### src/rtl/pdp11_mem_arbiter.sv
// pdp11_mem_arbiter: shares the single-ported PDP-11 memory between the
// instruction-fetch stage and the execute-stage data access. The block turns
// byte addresses into word accesses with byte lanes, reports odd-address word
// accesses as bus errors and discards fetches cancelled by a taken branch.
// Arbitration happens only in IDLE, so after every ack there is one IDLE
// cycle in which both requesters' fresh requests are visible.
module pdp11_mem_arbiter #(
    parameter int MEM_LATENCY  = 2,
    parameter int STARVE_LIMIT = 4
) (
    input  logic        clk,
    input  logic        reset_n,
    input  logic        flush,
    input  logic        if_req,
    input  logic [15:0] if_addr,
    output logic        if_ack,
    output logic [15:0] if_rdata,
    output logic        if_err,
    input  logic        d_req,
    input  logic        d_we,
    input  logic        d_byte,
    input  logic [15:0] d_addr,
    input  logic [15:0] d_wdata,
    output logic        d_ack,
    output logic [15:0] d_rdata,
    output logic        d_err,
    output logic        mem_en,
    output logic        mem_we,
    output logic [1:0]  mem_be,
    output logic [14:0] mem_addr,
    output logic [15:0] mem_wdata,
    input  logic [15:0] mem_rdata,
    output logic        busy,
    output logic        owner
);

    localparam logic [2:0] LAT  = 3'(MEM_LATENCY);
    localparam logic [3:0] SLIM = 4'(STARVE_LIMIT);

    typedef enum logic [1:0] {S_IDLE, S_ACCESS, S_RESP, S_ERR} state_t;

    state_t      state_q, state_d;
    logic [2:0]  lat_q, lat_d;
    logic [3:0]  starve_q, starve_d;
    logic        cancel_q, cancel_d;   // in-flight fetch was flushed
    logic        own_q, own_d;         // 0 = fetch, 1 = data
    logic        byte_q, byte_d;
    logic        lo_q, lo_d;           // byte address bit 0 of the access
    logic        if_ack_q, if_ack_d, if_err_q, if_err_d;
    logic [15:0] if_rdata_q, if_rdata_d;
    logic        d_ack_q, d_ack_d, d_err_q, d_err_d;
    logic [15:0] d_rdata_q, d_rdata_d;
    logic        mem_en_q, mem_en_d, mem_we_q, mem_we_d;
    logic [1:0]  mem_be_q, mem_be_d;
    logic [14:0] mem_addr_q, mem_addr_d;
    logic [15:0] mem_wdata_q, mem_wdata_d;
    logic        busy_q, busy_d, owner_q, owner_d;

    logic        fetch_ok, pick_data, g_byte;
    logic [15:0] g_addr, g_wdata;

    // State and registered outputs; everything clears on reset
    always_ff @(posedge clk) begin
        if (!reset_n) begin
            state_q     <= S_IDLE;
            lat_q       <= '0;
            starve_q    <= '0;
            cancel_q    <= 1'b0;
            own_q       <= 1'b0;
            byte_q      <= 1'b0;
            lo_q        <= 1'b0;
            if_ack_q    <= 1'b0;
            if_err_q    <= 1'b0;
            if_rdata_q  <= '0;
            d_ack_q     <= 1'b0;
            d_err_q     <= 1'b0;
            d_rdata_q   <= '0;
            mem_en_q    <= 1'b0;
            mem_we_q    <= 1'b0;
            mem_be_q    <= '0;
            mem_addr_q  <= '0;
            mem_wdata_q <= '0;
            busy_q      <= 1'b0;
            owner_q     <= 1'b0;
        end else begin
            state_q     <= state_d;
            lat_q       <= lat_d;
            starve_q    <= starve_d;
            cancel_q    <= cancel_d;
            own_q       <= own_d;
            byte_q      <= byte_d;
            lo_q        <= lo_d;
            if_ack_q    <= if_ack_d;
            if_err_q    <= if_err_d;
            if_rdata_q  <= if_rdata_d;
            d_ack_q     <= d_ack_d;
            d_err_q     <= d_err_d;
            d_rdata_q   <= d_rdata_d;
            mem_en_q    <= mem_en_d;
            mem_we_q    <= mem_we_d;
            mem_be_q    <= mem_be_d;
            mem_addr_q  <= mem_addr_d;
            mem_wdata_q <= mem_wdata_d;
            busy_q      <= busy_d;
            owner_q     <= owner_d;
        end
    end

    // Arbitration, sequencing and next values of every registered output
    always_comb begin
        state_d     = state_q;
        lat_d       = lat_q;
        starve_d    = starve_q;
        cancel_d    = cancel_q;
        own_d       = own_q;
        byte_d      = byte_q;
        lo_d        = lo_q;
        if_ack_d    = 1'b0;
        if_err_d    = 1'b0;
        if_rdata_d  = '0;
        d_ack_d     = 1'b0;
        d_err_d     = 1'b0;
        d_rdata_d   = '0;
        mem_en_d    = 1'b0;
        mem_we_d    = mem_we_q;
        mem_be_d    = mem_be_q;
        mem_addr_d  = mem_addr_q;
        mem_wdata_d = mem_wdata_q;
        fetch_ok    = if_req & ~flush;
        pick_data   = d_req & ~(fetch_ok & (starve_q == SLIM));
        g_addr      = pick_data ? d_addr : if_addr;
        g_byte      = pick_data & d_byte;
        g_wdata     = g_byte ? {d_wdata[7:0], d_wdata[7:0]} : d_wdata;

        case (state_q)
            S_IDLE: begin
                // Count data wins over a waiting fetch; anything else clears
                if (fetch_ok && pick_data)
                    starve_d = (starve_q == 4'hF) ? starve_q : starve_q + 4'd1;
                else
                    starve_d = '0;
                if (fetch_ok || d_req) begin
                    own_d    = pick_data;
                    byte_d   = g_byte;
                    lo_d     = g_addr[0];
                    cancel_d = 1'b0;
                    if (g_addr[0] && !g_byte) begin
                        state_d  = S_ERR;
                        d_ack_d  = pick_data;
                        d_err_d  = pick_data;
                        if_ack_d = ~pick_data;
                        if_err_d = ~pick_data;
                    end else begin
                        state_d     = S_ACCESS;
                        lat_d       = '0;
                        mem_en_d    = 1'b1;
                        mem_we_d    = pick_data & d_we;
                        mem_be_d    = !g_byte ? 2'b11 : (g_addr[0] ? 2'b10 : 2'b01);
                        mem_addr_d  = g_addr[15:1];
                        mem_wdata_d = g_wdata;
                    end
                end
            end
            S_ACCESS: begin
                // A flush seen by the edge that loads if_ack still suppresses it
                if (!own_q && flush) cancel_d = 1'b1;
                if (lat_q == LAT) begin
                    state_d = S_RESP;
                    if (own_q) begin
                        d_ack_d   = 1'b1;
                        d_rdata_d = !byte_q ? mem_rdata :
                                    {8'h00, lo_q ? mem_rdata[15:8] : mem_rdata[7:0]};
                    end else begin
                        if_ack_d   = ~(cancel_q | flush);
                        if_rdata_d = mem_rdata;
                    end
                end else begin
                    lat_d = lat_q + 3'd1;
                end
            end
            default: state_d = S_IDLE;   // RESP and ERR last one cycle
        endcase

        busy_d  = (state_d != S_IDLE);
        owner_d = (state_d != S_IDLE) & own_d;
    end

    assign if_ack    = if_ack_q;
    assign if_rdata  = if_rdata_q;
    assign if_err    = if_err_q;
    assign d_ack     = d_ack_q;
    assign d_rdata   = d_rdata_q;
    assign d_err     = d_err_q;
    assign mem_en    = mem_en_q;
    assign mem_we    = mem_we_q;
    assign mem_be    = mem_be_q;
    assign mem_addr  = mem_addr_q;
    assign mem_wdata = mem_wdata_q;
    assign busy      = busy_q;
    assign owner     = owner_q;

endmodule

### config.mk
export PLATFORM = ihp-sg13g2
export DESIGN_NAME = pdp11_mem_arbiter
export DESIGN_NICKNAME = d
export VERILOG_FILES = /design/src/rtl/pdp11_mem_arbiter.sv
export SDC_FILE = /design/constraint.sdc
export NUM_CORES = 1
export LEC_CHECK = 0
export BUFFER_PORTS_ARGS = -buffer_cell sg13g2_buf_4
export CAP_MARGIN = 30
export CORE_UTILIZATION = 57
export CTS_BUF_LIST = sg13g2_buf_2 sg13g2_buf_4 sg13g2_buf_8
export DETAILED_ROUTE_END_ITERATION = 10
export MAX_ROUTING_LAYER = Metal4
export PLACE_DENSITY = 0.89
export SLEW_MARGIN = 10
export SYNTH_ARGS = -nofsm -noshare
export SYNTH_HDL_FRONTEND = slang
export SYNTH_SLANG_ARGS = --single-unit
### constraint.sdc
create_clock -name clk -period 3.55 [get_ports clk]
set_input_delay 0.355 -clock clk [delete_from_list [all_inputs] [get_ports clk]]
set_output_delay 0.355 -clock clk [all_outputs]
set_load 0.01 [all_outputs]
# After elaboration in Yosys (flattened, before gate mapping)

Cells that the tools add are included.

Flip-flop bits (word level): 86
Bits of input ports: 71
Output and inout bits: 73

$add $sub $neg: 2
Equal/unequal tests: 9
Muxes and demuxes: 32
Bitwise operators: 16
Reduce and logical (&&, ||, !) cells: 19

Operators by type and width:

| cell                | count |
|---|---|
| $mux 16             | 2 |
| $mux 8              | 2 |
| $mux 1              | 13 |
| $mux 2              | 5 |
| $ne 2x2->1 const B  | 5 |
| $mux 3              | 3 |
| $not 1->1           | 9 |
| $reduce_and 3->1    | 3 |
| $mux 4              | 2 |
| $reduce_and 4->1    | 2 |
| $and 1x1->1         | 6 |
| $pmux 1 s2          | 3 |
| $pmux 3 s2          | 1 |
| $reduce_and 2->1    | 3 |
| $reduce_or 5->1     | 1 |
| $add 4x1->4 const B | 1 |
| $eq 4x3->1 const B  | 1 |
| $eq 4x4->1 const B  | 1 |
| $pmux 2 s2          | 1 |
| $reduce_bool 2->1   | 2 |
| $reduce_or 4->1     | 1 |
| $add 3x1->3 const B | 1 |
| $eq 3x2->1 const B  | 1 |
| $logic_and 1x1->1   | 3 |
| other kinds (5)     | 6 |

# Longest topological paths before layout

Depth in word-level cells: 13
Gate-level depth with buffers: 8
Mapped depth without buffers: 5

# Worst setup path before layout

OpenSTA, ideal clock, no wires.

Kind: input to register
Start: in if_req
End: reg mem_be_q[0] (netlist: mem_be[0])
Setup time: 138 ps
Arrival time: 1269 ps
Required time: 3412 ps
Slack: 2143 ps
Cell stages on the path: 8
Path through: nor2b_2 -> nand4_1 -> buf_2 -> a221oi_1 -> buf_4 -> buf_8 -> nand2_2 -> a221oi_1

Cells in the longest elaborated chain, start to end: 9
Elaborated cells between the ends (all ways): 13
Classes of those cells: mux: 3; bitwise: 6; reduce/logical: 4

Ends and longest elaborated chain:

| item                              | RTL line | text |
|---|---|---|
| from (decl)                       | 14       | `input logic if_req,` |
| $and 1x1->1 *                     | 129      | `fetch_ok = if_req & ~flush;` |
| $and 1x1->1                       | 130      | `pick_data = d_req & ~(fetch_ok & (starve_q == SLIM));` |
| $not 1->1                         | 130      |  |
| $and 1x1->1                       | 130      |  |
| $and 1x1->1                       | 132      | `g_byte = pick_data & d_byte;` |
| $logic_not 1->1                   | --       |  |
| $logic_and 1x1->1                 | 147      | `if (g_addr[0] && !g_byte) begin` |
| $not 1->1 (no source line)        | --       |  |
| $reduce_and 3->1 (no source line) | --       |  |
| to (signal assigned)              | 101      | `mem_be_q <= mem_be_d;` |
| to (decl)                         | 54       | `logic [1:0] mem_be_q, mem_be_d;` |

Mark *: on every way between the ends. The rest lies on a longest branch, timed or not.
A chain may end at the register's enable or synchronous reset.

# Worst setup path after layout

Start: reg starve_q[2]
End: reg mem_addr_q[6] (netlist: mem_addr[6])

Cells in the longest elaborated chain, start to end: 9
Elaborated cells between the ends (all ways): 10
Classes of those cells: eq/ne: 1; mux: 1; bitwise: 5; reduce/logical: 3

Ends and longest elaborated chain:

| item                              | RTL line | text |
|---|---|---|
| from (decl)                       | 44       | `logic [3:0] starve_q, starve_d;` |
| from (signal assigned)            | 88       | `starve_q <= starve_d;` |
| $eq 4x3->1 *                      | 130      |  |
| $and 1x1->1 *                     | 130      |  |
| $not 1->1 *                       | 130      |  |
| $and 1x1->1 *                     | 130      |  |
| $and 1x1->1                       | 132      |  |
| $logic_not 1->1                   | --       |  |
| $logic_and 1x1->1                 | 147      |  |
| $not 1->1 (no source line)        | --       |  |
| $reduce_and 3->1 (no source line) | --       |  |
| to (signal assigned)              | 102      | `mem_addr_q <= mem_addr_d;` |
| to (decl)                         | 55       | `logic [14:0] mem_addr_q, mem_addr_d;` |

Marked as above.

==> flow_metrics.tcl <==
set metrics [dict create \
    status "complete, but fails checks" \
    violations "fanout limit" \
    power.density_nw_per_um2 210 \
    ys_top_cells_by_area "dfrbpq_1, and3_1, a21oi_1" \
    synth.top_cell.area_share_pct 55.0 \
    first_pass_iters 5 \
    synth-seq-area-share_pct 55.0 \
    setup_viol 0 \
    clock.fmax_mhz 524 \
    final_cell_mix "buf_4, dfrbpq_1, tiehi, and3_1, inv_1" \
    critPathLaunchType "flop" \
    core-area_sq_um 13100 \
    wl_metal4_um 831 \
    drc_errors 0 \
    io_pins 144 \
    clock_latency_ns 0.34 \
    crit_type "flop to flop" \
    fp.dieH_um 151 \
    synth.ff_latch_count 86 \
    worstPathRequired_ns 3.77 \
    finalHoldWorstSlack_ns 0.171 \
    antenna_found_initial 0 \
    dr_total_vias 3951 \
    initial_utilization_pct 58.4 \
    grt_usage_pct 15.2 \
    leakage_nw 233 \
    period_needed_ns 1.91 \
    die_area_sq_um 22800 \
    drv_fanout 1 \
    rsz0062_at_grt "no" \
    ys_warn_count 1 \
    ctsRootBufferMaster "buf_4" \
    ant_nets 0 \
    wl_metal3_um 7330 \
    netlist_area_sq_um 7670 \
    fp-row-count 30 \
    path_clk_slew_ns 0.04 \
    fp.dieW_um 151 \
    finalHoldViolations 0 \
    wl_metal2_um 10000 \
    grt_first_pass_wirelength_um 28100 \
    htreeDepth 4 \
    portBuffers 143 \
    wire_per_inst_um 25.9 \
    final.setup.tns_ns 0 \
    grt_max_degree 17 \
    yosys.area.top_type "dfrbpq_1" \
    place_congestion 0.677 \
    synth_cells 435 \
    r2r_slack_ns 1.64 \
    numPlacedInstances 674 \
    nNetsFinal 764 \
    endpoint_kind "flop" \
    num-fill-cells 486 \
    cts-resized-gates 0 \
    dp_hpwl_um 14800 \
    slew_violations 0 \
    clockBufferDepth 2 \
    area_growth_pct 40.9 \
    nWellTaps 0 \
    finalCritPeriodShare_pct 53.8 \
    grt_pass1_vias 3992 \
    hold_class "input pin to flop" \
    avgSynthCellArea_sq_um 17.6 \
    drt-vias-per-instance 5.64 \
    layout_commonest_cell "buf_4" \
    drt_wl_total_um 18200 \
    cp.arrival_ns 2.13 \
    max-vdd-ir-drop_v 0.00181 \
    cts_buffers 17 \
    stdcell_count 701 \
    cts_tree "done" \
    crit_path_max_fanout 8 \
    antennaDiodeCount 0 \
    tightest_slew_ns 0.427 \
    drive_gt1_share_pct 23.8 \
    ys_types 30 \
    cap_viol_max_count 0 \
    cts_setup_buffers 0 \
    fin_skew_ns 0.00430 \
    max_slew_margin_pct 83.0 \
    grt_overflow 0 \
    clock-sinks 86 \
    drt_iter0_markers 329 \
    cts_hold_buf 0 \
]
[critical path: stages, from the launching register on]
cell	delay (ns)
dfrbpq_1	0.20
nor2b_1	0.12
nand4_1	0.28
a221oi_1	0.45
buf_1	0.25
buf_1	0.21
a21o_1	0.17
and3_1	0.11
[per-stage QoR]
| stage | area [sq um] | setup slack, ns | power, mW | util (%) |
|---|---|---|---|---|
| after floorplan | 8280 | 2.14 | 1.54 | - |
| after global placement | 10400 | 1.53 | 1.67 | 78.9 |
| after detailed placement | 10400 | 1.41 | 1.68 | 78.9 |
| after CTS | 10800 | 1.69 | 2.27 | 82.3 |
| after global routing | 10800 | 1.49 | 2.35 | 82.3 |
| final | 10800 | 1.64 | 2.27 | 82.3 |
[routing by layer]
metal | share of wire (%) | up-vias | global-route usage [%]
Metal2 | 55 | 1766 | 30.1
Metal3 | 40 | 174 | 15.4
Metal5 | 0 | - | -
Metal4 | 4.6 | 0 | 0.122
Metal1 | - | 2011 | -
[area by class of cell]
type                    instances  area [sq um]  share of cell area, %
inverters                      35           191                   1.76
flip-flops and latches         86          4210                   39.0
repair buffers                187          2400                   22.2
multi-input cells             280          2930                   27.1
tie cells                      86           624                   5.78
clock inverters                10          54.4                  0.504
clock buffers                  17           392                   3.63
[sequential cells by signal, summed over array words and instances (netlist names)]
name       flops
busy           1
byte_q         1
cancel_q       1
d_ack          1
d_err          1
d_rdata       16
if_ack         1
if_err         1
if_rdata      16
lat_q          3
lo_q           1
mem_addr      15
mem_be         2
mem_en         1
mem_wdata     16
mem_we         1
own_q          1
owner          1
starve_q       4
state_q        2
[Yosys cell counts]
cell      number
a21o_1        24
a21oi_1       39
a21oi_2        1
a221oi_1       5
a22oi_1        3
and2_1        30
and3_1        47
buf_1         21
buf_2          5
buf_4          4
buf_8          3
dfrbpq_1      86
inv_1         35
nand2_1       31
nand2_2        1
nand2b_1       4
nand3_1        5
nand3b_1       1
nand4_1       12
nor2_1        14
nor2_2         3
nor2b_1        5
nor2b_2        1
nor3_1         3
nor3_2         1
nor4_1         3
o21ai_1       22
or2_1          2
or4_1         23
tiehi          1
[cell families (layout without fill, tap and decap cells)]
logic type	Yosys count	after routing	synth area share (%)
AOI/OAI and AO/OA	94	94	12.8
buffers and inverters	68	249	6.75
DFF	86	86	55.0
other	1	86	0.0947
and+or+nand+nor	186	186	25.4
[report_power, final]
part	switching (mW)	total (mW)	internal [mW]
combinational	0.131	0.271	0.140
sequential	0.0222	1.40	1.37
clock	0.254	0.602	0.348
total	0.407	2.27	1.86
[final timing paths]
check	startpoint	endpoint	depth (start not counted)
hold / removal	mem_rdata[0]	if_rdata[0]$_SDFF_PP0_	2
setup reg to reg	starve_q[2]$_SDFFE_PN0P_	mem_addr[6]$_SDFFE_PN0P_	7
setup / recovery	starve_q[2]$_SDFFE_PN0P_	mem_addr[6]$_SDFFE_PN0P_	7
hold reg to reg	mem_wdata[3]$_SDFFE_PN0P_	mem_wdata[3]$_SDFFE_PN0P_	2
Note: power is estimated with default switching activity, not from simulation.
